--- src/rtl/fault_campaign_seq_if.sv ---
// Campaign sequencer bus: control, stimulus/response and result stream.
// master = sequencer, slave = campaign environment (stimulus generator, netlist, result sink).
interface fault_campaign_seq_if #(
    parameter int unsigned FID_W  = 10,
    parameter int unsigned STEP_W = 10,
    parameter int unsigned OUT_W  = 3
);
    logic              start;
    logic [FID_W-1:0]  fid_start;
    logic [FID_W-1:0]  fid_end;
    logic [FID_W-1:0]  fault_id;
    logic [STEP_W-1:0] stim_idx;
    logic              stim_valid;
    logic [OUT_W-1:0]  dut_out;
    logic              res_valid;
    logic              res_ready;
    logic [FID_W-1:0]  res_fid;
    logic              res_detected;
    logic [STEP_W-1:0] res_first_step;
    logic              busy;
    logic              done;
    logic [FID_W:0]    detect_count;

    modport master (
        input  start, fid_start, fid_end, dut_out, res_ready,
        output fault_id, stim_idx, stim_valid, res_valid, res_fid, res_detected,
               res_first_step, busy, done, detect_count
    );

    modport slave (
        output start, fid_start, fid_end, dut_out, res_ready,
        input  fault_id, stim_idx, stim_valid, res_valid, res_fid, res_detected,
               res_first_step, busy, done, detect_count
    );
endinterface

--- src/rtl/fault_campaign_seq.sv ---
// Fault-injection campaign sequencer: golden MISR pass, then one replay per fault ID with a result stream.
// Optional macro FSEQ_GOLDEN_TRACE_EN: golden trace RAM, per-step compare and early abort on first mismatch.
module fault_campaign_seq #(
    parameter int unsigned       FID_W = 10,
    parameter int unsigned       STEPS = 1024,
    parameter int unsigned       OUT_W = 3,
    parameter int unsigned       SIG_W = 16,
    parameter logic [SIG_W-1:0]  POLY  = 16'h1021,
    parameter logic [SIG_W-1:0]  SEED  = 16'hFFFF
) (
    input  logic                 clk,
    input  logic                 rst,
    fault_campaign_seq_if.master bus
);
    localparam int unsigned       STEP_W    = $clog2(STEPS);
    localparam int unsigned       CNT_W     = FID_W + 1;
    localparam logic [FID_W-1:0]  FID_NONE  = '1;
    localparam logic [STEP_W-1:0] STEP_LAST = STEP_W'(STEPS - 1);
    localparam logic [STEP_W-1:0] STEP_NONE = '1;
    localparam logic [CNT_W-1:0]  CNT_MAX   = '1;

    typedef enum logic [2:0] {S_IDLE, S_GOLD, S_FRUN, S_REPORT, S_DONE} state_t;

    state_t            r_state;
    logic [FID_W-1:0]  r_cur_fid;
    logic [FID_W-1:0]  r_fid_end;
    logic              r_empty;
    logic [FID_W-1:0]  r_fault_id;
    logic [STEP_W-1:0] r_stim_idx;
    logic              r_stim_valid;
    logic              r_res_valid;
    logic [FID_W-1:0]  r_res_fid;
    logic              r_res_detected;
    logic [STEP_W-1:0] r_res_first_step;
    logic              r_busy;
    logic              r_done;
    logic [CNT_W-1:0]  r_detect_count;
    logic [SIG_W-1:0]  r_misr;
    logic [SIG_W-1:0]  r_gold_sig;

    logic [OUT_W-1:0]  w_dut_out;
    logic [SIG_W-1:0]  w_misr_next;
    logic              w_last;
    logic              w_pass_end;
    logic              w_detect;
    logic [STEP_W-1:0] w_first_step;
    logic [FID_W-1:0]  w_fid_inc;

    assign w_dut_out   = bus.dut_out;
    assign w_misr_next = {r_misr[SIG_W-2:0], 1'b0} ^ (r_misr[SIG_W-1] ? POLY : '0) ^ SIG_W'(w_dut_out);
    assign w_last      = (r_stim_idx == STEP_LAST);
    assign w_fid_inc   = r_cur_fid + FID_W'(1);

`ifdef FSEQ_GOLDEN_TRACE_EN
    logic [OUT_W-1:0] r_trace [STEPS];
    logic             w_step_miss;

    // Golden responses recorded for exact per-step comparison during fault passes
    always_ff @(posedge clk) begin
        if (r_state == S_GOLD) r_trace[r_stim_idx] <= w_dut_out;
    end

    assign w_step_miss  = (w_dut_out != r_trace[r_stim_idx]);
    assign w_pass_end   = w_last | w_step_miss;
    assign w_detect     = w_step_miss | (w_misr_next != r_gold_sig);
    assign w_first_step = w_step_miss ? r_stim_idx : STEP_NONE;
`else
    assign w_pass_end   = w_last;
    assign w_detect     = (w_misr_next != r_gold_sig);
    assign w_first_step = STEP_NONE;
`endif

    always_ff @(posedge clk or posedge rst) begin
        if (rst) begin
            r_state          <= S_IDLE;
            r_cur_fid        <= '0;
            r_fid_end        <= '0;
            r_empty          <= 1'b0;
            r_fault_id       <= FID_NONE;
            r_stim_idx       <= '0;
            r_stim_valid     <= 1'b0;
            r_res_valid      <= 1'b0;
            r_res_fid        <= '0;
            r_res_detected   <= 1'b0;
            r_res_first_step <= STEP_NONE;
            r_busy           <= 1'b0;
            r_done           <= 1'b0;
            r_detect_count   <= '0;
            r_misr           <= SEED;
            r_gold_sig       <= '0;
        end else begin
            r_done <= 1'b0;
            case (r_state)
                S_IDLE: begin
                    if (bus.start) begin
                        r_fid_end      <= bus.fid_end;
                        r_empty        <= (bus.fid_start >= bus.fid_end);
                        r_cur_fid      <= bus.fid_start;
                        r_misr         <= SEED;
                        r_stim_idx     <= '0;
                        r_detect_count <= '0;
                        r_stim_valid   <= 1'b1;
                        r_busy         <= 1'b1;
                        r_state        <= S_GOLD;
                    end
                end
                // stim_idx wraps to 0 on the last step, ready for the first fault pass
                S_GOLD: begin
                    r_misr     <= w_misr_next;
                    r_stim_idx <= r_stim_idx + STEP_W'(1);
                    if (w_last) begin
                        r_gold_sig <= w_misr_next;
                        r_misr     <= SEED;
                        if (r_empty) begin
                            r_stim_valid <= 1'b0;
                            r_done       <= 1'b1;
                            r_state      <= S_DONE;
                        end else begin
                            r_fault_id <= r_cur_fid;
                            r_state    <= S_FRUN;
                        end
                    end
                end
                S_FRUN: begin
                    r_misr     <= w_misr_next;
                    r_stim_idx <= r_stim_idx + STEP_W'(1);
                    if (w_pass_end) begin
                        r_misr           <= SEED;
                        r_stim_idx       <= '0;
                        r_stim_valid     <= 1'b0;
                        r_res_valid      <= 1'b1;
                        r_res_fid        <= r_cur_fid;
                        r_res_detected   <= w_detect;
                        r_res_first_step <= w_first_step;
                        r_state          <= S_REPORT;
                    end
                end
                S_REPORT: begin
                    if (bus.res_ready) begin
                        r_res_valid <= 1'b0;
                        if (r_res_detected && (r_detect_count != CNT_MAX))
                            r_detect_count <= r_detect_count + CNT_W'(1);
                        r_cur_fid <= w_fid_inc;
                        if (w_fid_inc == r_fid_end) begin
                            r_done  <= 1'b1;
                            r_state <= S_DONE;
                        end else begin
                            r_fault_id   <= w_fid_inc;
                            r_stim_valid <= 1'b1;
                            r_state      <= S_FRUN;
                        end
                    end
                end
                S_DONE: begin
                    r_busy     <= 1'b0;
                    r_fault_id <= FID_NONE;
                    r_state    <= S_IDLE;
                end
                default: r_state <= S_IDLE;
            endcase
        end
    end

    assign bus.fault_id       = r_fault_id;
    assign bus.stim_idx       = r_stim_idx;
    assign bus.stim_valid     = r_stim_valid;
    assign bus.res_valid      = r_res_valid;
    assign bus.res_fid        = r_res_fid;
    assign bus.res_detected   = r_res_detected;
    assign bus.res_first_step = r_res_first_step;
    assign bus.busy           = r_busy;
    assign bus.done           = r_done;
    assign bus.detect_count   = r_detect_count;
endmodule

--- src/flat_wrapper.sv ---
// flat-port wrapper written by rule: the top's interface ports become plain ports
module fault_campaign_seq_flat 
#(
    parameter int unsigned       FID_W = 10,
    parameter int unsigned       STEPS = 1024,
    parameter int unsigned       OUT_W = 3,
    parameter int unsigned       SIG_W = 16,
    parameter logic [SIG_W-1:0]  POLY  = 16'h1021,
    parameter logic [SIG_W-1:0]  SEED  = 16'hFFFF
)
  (clk, rst, bus_start, bus_fid_start, bus_fid_end, bus_dut_out, bus_res_ready, bus_fault_id, bus_stim_idx, bus_stim_valid, bus_res_valid, bus_res_fid, bus_res_detected, bus_res_first_step, bus_busy, bus_done, bus_detect_count);
  fault_campaign_seq_if #(.FID_W(FID_W), .STEP_W(($clog2(STEPS))), .OUT_W(OUT_W)) bus_i ();
  input  logic clk;
  input  logic rst;
  input wire logic [$bits(bus_i.start)-1:0] bus_start;
  input wire logic [$bits(bus_i.fid_start)-1:0] bus_fid_start;
  input wire logic [$bits(bus_i.fid_end)-1:0] bus_fid_end;
  input wire logic [$bits(bus_i.dut_out)-1:0] bus_dut_out;
  input wire logic [$bits(bus_i.res_ready)-1:0] bus_res_ready;
  output wire logic [$bits(bus_i.fault_id)-1:0] bus_fault_id;
  output wire logic [$bits(bus_i.stim_idx)-1:0] bus_stim_idx;
  output wire logic [$bits(bus_i.stim_valid)-1:0] bus_stim_valid;
  output wire logic [$bits(bus_i.res_valid)-1:0] bus_res_valid;
  output wire logic [$bits(bus_i.res_fid)-1:0] bus_res_fid;
  output wire logic [$bits(bus_i.res_detected)-1:0] bus_res_detected;
  output wire logic [$bits(bus_i.res_first_step)-1:0] bus_res_first_step;
  output wire logic [$bits(bus_i.busy)-1:0] bus_busy;
  output wire logic [$bits(bus_i.done)-1:0] bus_done;
  output wire logic [$bits(bus_i.detect_count)-1:0] bus_detect_count;
  assign bus_i.start = bus_start;
  assign bus_i.fid_start = bus_fid_start;
  assign bus_i.fid_end = bus_fid_end;
  assign bus_i.dut_out = bus_dut_out;
  assign bus_i.res_ready = bus_res_ready;
  assign bus_fault_id = bus_i.fault_id;
  assign bus_stim_idx = bus_i.stim_idx;
  assign bus_stim_valid = bus_i.stim_valid;
  assign bus_res_valid = bus_i.res_valid;
  assign bus_res_fid = bus_i.res_fid;
  assign bus_res_detected = bus_i.res_detected;
  assign bus_res_first_step = bus_i.res_first_step;
  assign bus_busy = bus_i.busy;
  assign bus_done = bus_i.done;
  assign bus_detect_count = bus_i.detect_count;
  fault_campaign_seq #(.FID_W(FID_W), .STEPS(STEPS), .OUT_W(OUT_W), .SIG_W(SIG_W), .POLY(POLY), .SEED(SEED)) u_core (.clk(clk), .rst(rst), .bus(bus_i));
endmodule
--- config.mk ---
export PLATFORM = asap7
export DESIGN_NAME = fault_campaign_seq_flat
export DESIGN_NICKNAME = d
export VERILOG_FILES = /design/src/rtl/fault_campaign_seq_if.sv /design/src/rtl/fault_campaign_seq.sv /design/src/flat_wrapper.sv
export SDC_FILE = /design/constraint.sdc
export NUM_CORES = 1
export LEC_CHECK = 0
export BUFFER_PORTS_ARGS = -buffer_cell BUFx2_ASAP7_75t_R
export CAP_MARGIN = 15
export CELL_PAD_IN_SITES_DETAIL_PLACEMENT = 1
export CELL_PAD_IN_SITES_GLOBAL_PLACEMENT = 2
export CORE_ASPECT_RATIO = 1.75
export CORE_MARGIN = 1.2
export CORE_UTILIZATION = 29
export CORNER = BC
export DETAILED_ROUTE_END_ITERATION = 8
export PLACE_DENSITY_LB_ADDON = 0.1
export SETUP_SLACK_MARGIN = 50.0
export SYNTH_ARGS = -nofsm -noshare
export SYNTH_HDL_FRONTEND = slang
export SYNTH_SLANG_ARGS = --single-unit
--- constraint.sdc ---
# times in ps, capacitances in fF
create_clock -name clk -period 470 [get_ports clk]
set_input_delay 70.5 -clock clk [delete_from_list [all_inputs] [get_ports clk]]
set_output_delay 70.5 -clock clk [all_outputs]
set_load 5 [all_outputs]
* Word level (Yosys, flattened, before mapping)
Cells that the tools add are included.
** Word-level totals
- Register bits :: 102
- Word-level logic and storage cells :: 99
- Input port bits :: 27
** Cells by class
- Equal/unequal tests :: 16
- Bitwise gates (word level) :: 2
- $lt $le $gt $ge :: 1
- Reductions and logical operators :: 20
- Multiplexer cells :: 42
- Add/sub/neg operators :: 3
** Operators by type and width (count)
- 2-to-1 mux 10 bit :: 8
- one-hot mux 10 bit (3 select lines) :: 2
- 2-to-1 mux 11 bit :: 3
- 2-to-1 mux 16 bit :: 2
- one-hot mux 16 bit (2 select lines) :: 1
- one-hot mux 11 bit (2 select lines) :: 1
- adder 10 x 1 -> 10 bit, second input constant :: 2
- one-hot mux 10 bit (2 select lines) :: 1
- 2-to-1 mux 3 bit :: 6
- != test 16 bit :: 1
- XOR 16 bit :: 1
- XOR 16 x 3 -> 16 bit :: 1
- 2-to-1 mux 13 bit :: 1
- 2-to-1 mux 1 bit :: 12
- one-hot mux 3 bit (4 select lines) :: 1
- adder 11 x 1 -> 11 bit, second input constant :: 1
- != test 11 bit, second input constant :: 1
- equality test 10 bit :: 1
- equality test 10 bit, second input constant :: 1
- >= comparator 10 bit :: 1
- AND reduction 2 bit :: 5
- != test 2 x 1 -> 1 bit, second input constant :: 4
- != test 2 bit, second input constant :: 4
- AND reduction 4 bit :: 2
- 14 further kinds :: 21

* Longest topological paths before layout
Gate-level depths: netlist (run 1).
- Depth in word-level cells :: 5
- Mapped depth :: 11
- Depth with buffers taken out :: 7

* Worst setup path after synthesis (run 1)
No wires, ideal clock.
- Path kind :: flip-flop to flip-flop
- From :: register u_core.r_cur_fid[3]
- To :: register u_core.r_fault_id[0], in the netlist u_core.bus.fault_id[0]
- Required time :: 454.4 ps
- Cell stages (with the launch flop) :: 11
- Setup slack :: 201.8 ps
- Setup time :: 15.6 ps
- Buffers on the path :: 3
- Arrival :: 252.7 ps
- Cell sequence :: DFFASRHQNx1 OR4x1 BUFx6f OR4x1 XNOR2x1 AO211x2 OR3x1 BUFx6f AND3x1 BUFx6f AOI22x1
** Between the ends
- Word-level cells in the longest chain between the ends :: 4
** Ends and longest elaborated chain
- start, declared :: RTL line fault_campaign_seq.sv:25 : logic [FID_W-1:0] r_cur_fid;
- start signal, assigned :: RTL line fault_campaign_seq.sv:98 : r_cur_fid <= bus.fid_start;
- start signal, assigned :: RTL line fault_campaign_seq.sv:143 : r_cur_fid <= w_fid_inc;
- adder 10 x 1 -> 10 bit :: RTL line fault_campaign_seq.sv:52 : assign w_fid_inc = r_cur_fid + FID_W'(1);
- equality test 10 bit :: RTL line fault_campaign_seq.sv:144 : if (w_fid_inc == r_fid_end) begin
- != test 2 bit (no source line)
- AND reduction 5 bit (no source line)
- end signal, assigned :: RTL line fault_campaign_seq.sv:119 : r_fault_id <= r_cur_fid;
- end signal, assigned :: RTL line fault_campaign_seq.sv:148 : r_fault_id <= w_fid_inc;
- end, declared :: RTL line fault_campaign_seq.sv:28 : logic [FID_W-1:0] r_fault_id;
Every way passes these cells.
A chain may end at the register's enable or synchronous reset.

* Worst setup path in the final report (run 1)
- From :: register u_core.r_cur_fid[0]
- To :: register u_core.r_fault_id[0], in the netlist u_core.bus.fault_id[0]
** Between the ends
- Word-level cells in the longest chain between the ends :: 4
- Elaborated cells on any way between the ends :: 9
- Those cells by class :: add/sub: 1; eq/ne: 2; mux: 5; reduce/logical: 1
** Ends and longest elaborated chain (RTL line)
- adder 10 x 1 -> 10 bit :: fault_campaign_seq.sv:52
- equality test 10 bit / 2-to-1 mux 10 bit (equally long branches) :: fault_campaign_seq.sv:144
- != test 2 bit (no source line) / 2-to-1 mux 10 bit (equally long branches)
- AND reduction 5 bit (no source line) / one-hot mux 10 bit (3 select lines) (equally long branches)
Several ways; a longest one is shown, not always the timed one. The select of a mux whose other input is x is not followed.

==> flow_metrics.env, run 1 <==
export IMPL_status="finished, final reports clean"
export IMPL_clockRootBuffer="BUFx8"
export IMPL_placed_area_sq_um=97.2
export IMPL_finalCritPeriodShare_pct=68.2
export IMPL_cts_setup_buffers=0
export IMPL_total_power_mw=1.61
export IMPL_port_buffers=72
export IMPL_p_int_mw=0.900
export IMPL_cts_buffers=9
export IMPL_fin_tns_setup_ps=0
export IMPL_synth_flop_cell="DFFASRHQNx1"
export IMPL_synthAdderAreaFrac_pct=0.154
export IMPL_cap_violations=0
export IMPL_synthMostInstantiatedCell="DFFASRHQNx1"
export IMPL_synth_top_area_share_pct=45.4
export IMPL_sw_frac_of_total_pct=44.0
export IMPL_post_route_drc_count=0
export IMPL_ys_ff_latch=102
export IMPL_path_max_fanout=10
export IMPL_clockPowerShare_pct=14.4
export IMPL_syn_area_per_cell_sq_um=0.150
export IMPL_ant_nets=0
export IMPL_grt_pass1_vias=5791
export IMPL_ys_seq_area_share_pct=45.4
export IMPL_maxSlewViolCount=0
export IMPL_synth_comb_area_leader="compound AO/OA/AOI/OAI gates"
export IMPL_startpoint_type="flop"
export IMPL_first_pass_iters=4
export IMPL_fmax_mhz=3120
export IMPL_wirelength_um=2080
export IMPL_synth_compound_area_share_pct=20.5
export IMPL_gr_total_overflow=0
export IMPL_grt_max_degree=52
export IMPL_final_util_pct=34.7
export IMPL_post_drt_wl_per_cell_um=2.32
export IMPL_netSwitchingPower_mw=0.706
export IMPL_cts_tree="built"
export IMPL_syn_area_sq_um=85.1
export IMPL_worst_setup_path_type="flop to flop"
export IMPL_arrival_ps=351
export IMPL_antenna_cells=0
export IMPL_gp_congestion=0.537
export IMPL_start_util_pct=29.5
export IMPL_synthCells=567
export IMPL_synth_top_cell_by_area="DFFASRHQNx1"
export IMPL_synth_simple_area_share_pct=17.3
export IMPL_slew_headroom_pct=30.8
export IMPL_finalHoldViolations=0
export IMPL_num_rows=83
export IMPL_finalSetupViolations=0
export IMPL_yosysWarnings=1
export IMPL_fin_crit_ps=320
export IMPL_p_comb_share_pct=52.2
export IMPL_post_cts_resized=0
export IMPL_p_per_area_nw_per_um2=16100
export IMPL_die_area_sq_um=385
export IMPL_drt_iter0_drc=140
export IMPL_p_leak_nw=50.1
export IMPL_worstPathRequired_ps=501
export IMPL_routed_via_density=6.34
export IMPL_rsz0062_at_grt="false"
export IMPL_area_delta_synth_final_pct=17.4
export IMPL_seqPwrFrac_pct=33.4
export IMPL_synth_xor_area_share_pct=8.71
export IMPL_hpwl_um=1630
export IMPL_route_vias_total=5685
export IMPL_grt_pass1_wl_um=3200
export IMPL_clk_latency_ps=46
export IMPL_die_h_um=25.1
export IMPL_nets=753
export IMPL_grt_total_usage_pct=6.83
export IMPL_ys_types=41
export IMPL_io_pins=83
export IMPL_async_reset_ff_share_pct=100
export IMPL_end_kind="flop"
export IMPL_clock_sinks=102
export IMPL_skew_ps=3.95
export IMPL_ys_top_cells_by_count="102 x DFFASRHQNx1, 74 x INVx1, 35 x XNOR2x2"
export IMPL_cts_max_path_buffers=2
export IMPL_hp_class="flop to flop"
export IMPL_clk_pin_slew_worst_paths_ps=17
export IMPL_coreArea_sq_um=288
export IMPL_ctsHoldBuffers=0
export IMPL_worst_slew_pin_slew_ps=221
export IMPL_die_x_um=15.3
export IMPL_cts_htree_levels=3
export IMPL_drive_above_1_share_pct=31.9
export IMPL_synth_area_leaders="DFFASRHQNx1 45%, XNOR2x2 6.6%, AOI22x1 5.3%"
export IMPL_peakVddDrop_mv=3.28
export IMPL_fill_cells=1672
export IMPL_postLayoutCellArea_sq_um=99.9
## logic make-up (layout without fill, tap and decap cells)
| kind of cell | after synthesis | count (layout) |
|---|---|---|
| DFF | 102 | 102 |
| xor gates and xnor gates | 46 | 46 |
| buffers and inverters | 114 | 167 |
| AOI/OAI and AO/OA | 146 | 146 |
| and+or+nand+nor | 157 | 157 |
| other | 1 | 112 |
| adders and majority gates | 1 | 1 |
## flip-flops by register name (all words and copies together), names as in the netlist
register                 flops
u_core.r_misr               16
u_core.bus.res_fid          10
u_core.r_gold_sig           16
u_core.bus.res_detected      1
u_core.bus.busy              1
u_core.r_fid_end            10
u_core.r_empty               1
u_core.bus.fault_id         10
u_core.bus.stim_valid        1
u_core.bus.done              1
u_core.bus.stim_idx         10
u_core.r_state               3
u_core.r_cur_fid            10
u_core.bus.res_valid         1
u_core.bus.detect_count     11
## worst paths after layout
check                                       start                      to  slack [ps]  depth (start not counted)
max                           u_core.r_cur_fid[0]  u_core.bus.fault_id[0]         150                          7
min                        u_core.bus.fault_id[6]  u_core.bus.fault_id[6]          39                          1
max reg2reg                   u_core.r_cur_fid[0]  u_core.bus.fault_id[0]         150                          7
min reg2reg                u_core.bus.fault_id[6]  u_core.bus.fault_id[6]          39                          1
max in group asynchronous                     rst       u_core.r_state[1]         294                          3
min in group asynchronous                     rst    u_core.r_gold_sig[0]          63                          2
## critical path, cell delays in order (launching register included)
cell,delay (ps)
DFFASRHQNx1,64
OR4x1,56
OR4x1,41
XNOR2x1,22
AO211x2,20
OR3x1,37
AND3x1,42
AOI22x1,18
## layout by cell type, fill, tap and decap left out, types with 9 or more instances in the layout
master,n
OR3x1,23
INVx1,73
NAND2x1,26
DFFASRHQNx1,102
OA21x2,30
BUFx8,9
AO21x1,25
TIEHIx1,112
AOI21x1,24
AOI22x1,31
XOR2x2,9
OR4x1,10
AND3x1,22
NOR2x1,11
OR2x2,16
OAI21x1,12
AND2x2,30
XNOR2x2,35
BUFx2,73
## layer usage
metal / GRT usage [%] / part of all wire [%] / vias up / routed length [um]
M7: 0 / 0 / - / 0
M6: 0 / 0 / 0 / 0
M5: 2.28 / 3.4 / 0 / 70
M4: 1.94 / 4.8 / 59 / 99
M3: 16.2 / 58 / 199 / 1200
M2: 12.5 / 34 / 3325 / 709
M1: - / - / 2102 / -
## power groups by stage
stage / combinational, mW / clock (mW) / sequential (mW)
floorplan: 0.805 / 0 / 0.495
global placement: 0.840 / 0 / 0.546
detailed placement: 0.845 / 0 / 0.547
CTS: 0.847 / 0.237 / 0.540
global route: 0.881 / 0.246 / 0.548
finish: 0.838 / 0.231 / 0.537
## stage by stage
stage / hold slack [ps] / cells / setup slack (ps)
after floorplan: 36.9 / 678 / 104
after global placement: 38.9 / 881 / 159
after detailed placement: 38.8 / 881 / 154
after CTS: 37.7 / 897 / 151
after global routing: 36.6 / 897 / 140
final: 39.1 / 897 / 150
## layout make-up
cell class,instances,area (sq um),area share (%)
clock buffers,10,1.65,1.65
clock inverters,6,1.06,1.07
inverters,74,3.25,3.26
multi-input cells,350,39.8,39.8
flip-flops and latches,102,38.7,38.7
well taps,166,4.84,4.85
tie cells,112,4.90,4.91
repair buffers,77,5.74,5.75
Power figures use the tool's default switching activity.
==> run 2: changes to the inputs <==
- clock period: 470 -> 270 ps (I/O delays scaled with it)
==> flow_metrics.env, run 2 (synthesis gave the netlist of run 1 again) <==
export IMPL_routed_via_density=6.14
export IMPL_path_max_fanout=7
export IMPL_num_rows=83
export IMPL_area_delta_synth_final_pct=26.4
export IMPL_max_stage_delay_ps=44
export IMPL_drt_iter0_drc=87
export IMPL_fin_crit_ps=249
export IMPL_cts_buffers=9
export IMPL_critPathTopFamily="simple AND/OR/NAND/NOR gates"
export IMPL_hpwl_um=1590
export IMPL_port_buffers=72
export IMPL_cap_violations=0
export IMPL_wirelength_um=2080
export IMPL_cts_tree="built"
export IMPL_p_leak_nw=61.3
export IMPL_post_drt_wl_per_cell_um=2.16
export IMPL_clockRootBuffer="BUFx8"
export IMPL_nets=819
export IMPL_finalHoldViolations=0
export IMPL_end_kind="flop"
export IMPL_gr_total_overflow=0
export IMPL_p_per_area_nw_per_um2=28000
export IMPL_grt_pass1_wl_um=3190
export IMPL_grt_max_degree=36
export IMPL_startpoint_type="flop"
export IMPL_regToRegSetupSlack_ps=21
export IMPL_post_route_drc_count=0
export IMPL_first_pass_iters=4
export IMPL_arrival_ps=278
export IMPL_gp_congestion=0.540
export IMPL_coreArea_sq_um=288
export IMPL_ant_nets=0
export IMPL_crit_path_frequent_cell="BUFx6f"
export IMPL_cts_htree_levels=3
export IMPL_antenna_cells=0
export IMPL_die_area_sq_um=385
export IMPL_die_x_um=15.3
export IMPL_drive_above_1_share_pct=39.4
export IMPL_clk_latency_ps=44
export IMPL_fill_cells=1678
export IMPL_final_cell_mix="112 x TIEHIx1, 102 x DFFASRHQNx1, 72 x INVx1, 72 x BUFx2, 58 x BUFx3"
export IMPL_skew_ps=3.70
export IMPL_slew_headroom_pct=76.5
export IMPL_grt_total_usage_pct=6.71
export IMPL_placed_area_sq_um=99.1
export IMPL_rsz0062_at_grt="true"
export IMPL_maxSlewViolCount=0
export IMPL_cts_max_path_buffers=2
export IMPL_status="finished, final reports clean"
export IMPL_start_util_pct=29.5
export IMPL_die_h_um=25.1
export IMPL_postLayoutCellArea_sq_um=108
export IMPL_slowest_stage="DFFASRHQNx1"
export IMPL_io_pins=83
export IMPL_finalCritPeriodShare_pct=92.2
export IMPL_cp_num_buf_inv=3
export IMPL_reg2reg_depth=10
export IMPL_worst_slew_pin_slew_ps=75.1
export IMPL_hp_class="input port to asynchronous set/reset pin"
export IMPL_peakVddDrop_mv=5.64
export IMPL_clock_sinks=102
export IMPL_crit_chain="OR4x2 -> BUFx3 -> BUFx6f -> NOR3x2 -> OR4x1 -> AO211x2 -> OR3x2 -> BUFx6f -> NAND3x2 -> AOI22x1"
export IMPL_mostFrequentLayoutCell="TIEHIx1"
export IMPL_grt_pass1_vias=5763
export IMPL_fmax_mhz=4020
export IMPL_r2r_start="u_core.r_cur_fid[2]"
export IMPL_clk_pin_slew_worst_paths_ps=14
export IMPL_worstPathRequired_ps=299
export IMPL_r2r_end="u_core.bus.fault_id[1]"
export IMPL_fin_tns_setup_ps=0
export IMPL_finalSetupViolations=0
export IMPL_worst_setup_path_type="flop to flop"
export IMPL_route_vias_total=5905
[run 2: changes by cell type in the layout (fill, tap and decap cells not counted), moves of 5 or more]
| cell | delta |
|---|---|
| BUFx3 | +54 |
| BUFx6f | +10 |
| AND2x2 | -5 |
| AND2x4 | +5 |
[run 2: area by class of cell]
cell class                      instances  area [sq um]  area share (%)
Inverter                               74          3.27            3.04
Clock inverter                          2         0.146           0.136
Multi-Input combinational cell        351          41.2            38.3
Sequential cell                       102          38.7            35.9
Timing Repair Buffer                  142          12.2            11.3
Clock buffer                           13          2.39            2.22
Tap cell                              166          4.84            4.50
Tie cell                              112          4.90            4.55
[run 2: timing repair]
item | CTS | global route
hold buffers | 0 | 0
pin swaps | 16 | 17
setup buffers | 24 | 20
resized for setup | 13 | 19
cloned | 0 | 2
endpoints found under the setup margin | 66 | 44
[run 2: worst reg2reg max path, stage by stage (launching register included)]
cell	delay, ps
DFFASRHQNx1	44
OR4x2	42
BUFx3	20
BUFx6f	14
NOR3x2	10
OR4x1	18
AO211x2	23
OR3x2	18
BUFx6f	15
NAND3x2	13
AOI22x1	18
[run 2: how the worst max path moves through the flow]
stage / endpoint / slack, ps / depth (start not counted) / startpoint
5_1_grt: u_core.bus.fault_id[1] / 16 / 10 / u_core.r_cur_fid[2]
4_1_cts: u_core.bus.fault_id[1] / 20 / 7 / u_core.r_cur_fid[1]
3_3_place_gp: u_core.bus.fault_id[3] / 2 / 7 / u_core.r_cur_fid[2]
3_5_place_dp: u_core.bus.fault_id[1] / -2 / 7 / u_core.r_cur_fid[2]
2_1_floorplan: u_core.bus.fault_id[0] / 6 / 11 / u_core.r_cur_fid[1]
6_report: u_core.bus.fault_id[1] / 21 / 10 / u_core.r_cur_fid[2]
[run 2: power by group]
group	switching, mW	internal, mW	total [mW]
Clock	0.198	0.237	0.435
Combinational	0.882	0.824	1.71
Sequential	0.169	0.705	0.874
Total	1.25	1.77	3.02
[run 2: per-layer routing]
metal / vias to the layer above / global-route usage [%] / wire length, um
M1: 2234 / - / -
M2: 3433 / 13.5 / 763
M3: 192 / 15.0 / 1150
M4: 46 / 2.08 / 105
M5: 0 / 1.90 / 56
M6: 0 / 0 / 0
M7: - / 0 / 0
[run 2: stage by stage]
stage	setup slack (ps)	cells	utilization [%]	power (mW)	hold WS [ps]
5_1_grt	16.1	962	37.3	3.15	6.45
4_1_cts	19.7	940	36.2	3.00	6.77
3_3_place_gp	2.20	901	34.4	2.48	38.6
6_report	21.2	962	37.3	3.02	8.69
2_1_floorplan	5.67	678	-	2.27	36.9
3_5_place_dp	-2.00	901	34.4	2.48	38.9
==> run 3: changes to the inputs <==
==> constraint.sdc (replaced) <==
# times in ps, capacitances in fF
create_clock -name clk -period 270 [get_ports clk]
set_input_delay 81 -clock clk [delete_from_list [all_inputs] [get_ports clk]]
set_output_delay 81 -clock clk [all_outputs]
set_load 5 [all_outputs]
==> flow_metrics.env, run 3 (synthesis gave the netlist of run 1 again) <==
export IMPL_p_leak_nw=61.2
export IMPL_worst_setup_path_type="flop to flop"
export IMPL_die_h_um=25.1
export IMPL_clock_sinks=102
export IMPL_whs_ps=39.8
export IMPL_worstPathRequired_ps=301
export IMPL_skew_ps=2.81
export IMPL_fin_crit_ps=244
export IMPL_p_per_area_nw_per_um2=27900
export IMPL_first_pass_iters=4
export IMPL_hp_start="u_core.bus.res_valid"
export IMPL_nets=825
export IMPL_post_route_drc_count=0
export IMPL_clk_latency_ps=44
export IMPL_cts_htree_levels=3
export IMPL_finalHoldViolations=0
export IMPL_slew_headroom_pct=69.9
export IMPL_rsz0062_at_grt="true"
export IMPL_start_util_pct=29.5
export IMPL_ctsHoldBuffers=0
export IMPL_finalCritPeriodShare_pct=90.3
export IMPL_arrival_ps=275
export IMPL_ant_nets=0
export IMPL_post_drt_wl_per_cell_um=2.19
export IMPL_worst_slew_pin_slew_ps=96.3
export IMPL_maxSlewViolCount=0
export IMPL_path_max_fanout=8
export IMPL_coreArea_sq_um=288
export IMPL_drive_above_1_share_pct=40.1
export IMPL_hpwl_um=1630
export IMPL_peakVddDrop_mv=6.40
export IMPL_route_vias_total=6012
export IMPL_final_cell_mix="112 x TIEHIx1, 102 x DFFASRHQNx1, 69 x BUFx3, 68 x INVx1, 68 x BUFx2"
export IMPL_fmax_mhz=4100
export IMPL_mostFrequentLayoutCell="TIEHIx1"
export IMPL_total_power_mw=3.01
export IMPL_final_util_pct=37.5
export IMPL_area_delta_synth_final_pct=26.9
export IMPL_io_pins=83
export IMPL_antenna_cells=0
export IMPL_cts_buffers=9
export IMPL_gr_total_overflow=0
export IMPL_drt_iter0_drc=116
export IMPL_grt_pass1_vias=5911
export IMPL_grt_total_usage_pct=6.87
export IMPL_cap_violations=0
export IMPL_die_area_sq_um=385
export IMPL_end_kind="flop"
export IMPL_port_buffers=72
export IMPL_r2r_start="u_core.r_cur_fid[1]"
export IMPL_clk_pin_slew_worst_paths_ps=15
export IMPL_startpoint_type="flop"
export IMPL_hp_class="flop to flop"
export IMPL_finalSetupViolations=0
export IMPL_status="finished, final reports clean"
export IMPL_gp_congestion=0.550
export IMPL_grt_max_degree=34
export IMPL_num_rows=83
export IMPL_cts_tree="built"
export IMPL_crit_start="u_core.r_cur_fid[1]"
export IMPL_die_x_um=15.3
export IMPL_grt_pass1_wl_um=3230
export IMPL_cts_max_path_buffers=2
export IMPL_routed_via_density=6.20
export IMPL_wirelength_um=2120
export IMPL_clockRootBuffer="BUFx8"
run 3: final cells by class:
type	instances	area [sq um]
Fill cell	1675	180
Multi-Input combinational cell	351	41.0
Sequential cell	102	38.7
Timing Repair Buffer	148	12.8
Tie cell	112	4.90
Tap cell	166	4.84
Inverter	74	3.35
Clock buffer	12	2.06
Clock inverter	4	0.350
run 3: path summary, 6_finish.rpt:
kind	end	slack, ps	depth (start not counted)
max	u_core.bus.fault_id[3]	26	7
min	u_core.bus.res_valid	40	1
max reg2reg	u_core.bus.fault_id[3]	26	7
min reg2reg	u_core.bus.res_valid	40	1
max in group asynchronous	u_core.r_cur_fid[6]	123	4
min in group asynchronous	u_core.bus.detect_count[4]	49	2
run 3: metal layers:
metal	global-route usage (%)	wire, um	up-vias
M1	-	-	2247
M2	13.4	767	3482
M3	15.8	1200	237
M4	1.72	104	46
M5	2.12	53	0
M6	0	0	0
M7	0	0	-
run 3: critical path: stages (launching register included):
cell and delay, ps:
DFFASRHQNx1 44, OR4x2 42, OR3x4 38, XNOR2x1 18
AO211x2 19, OR3x2 27, AND3x4 25, AOI22x1 13
run 3: what timing repair did:
action | CTS | global route
resized for setup | 13 | 28
endpoints found under the setup margin | 81 | 52
pin swaps | 22 | 25
cloned | 1 | 1
setup buffers | 26 | 18
run 3: per-stage QoR:
step	TNS, ps	std cells	worst slack [ps]	area [sq um]
4_1_cts	0	950	23.3	105
3_5_place_dp	-30.4	907	-5.17	99.7
2_1_floorplan	0	678	5.60	90.2
3_3_place_gp	-6.87	907	-1.28	99.7
5_1_grt	0	969	19.7	108
6_report	0	969	26.1	108
run 3: report_power, final:
part	internal [mW]	leakage, nW	switching, mW
Sequential	0.704	11.6	0.165
Combinational	0.837	47.6	0.891
Clock	0.207	2.05	0.209
Total	1.75	61.2	1.26
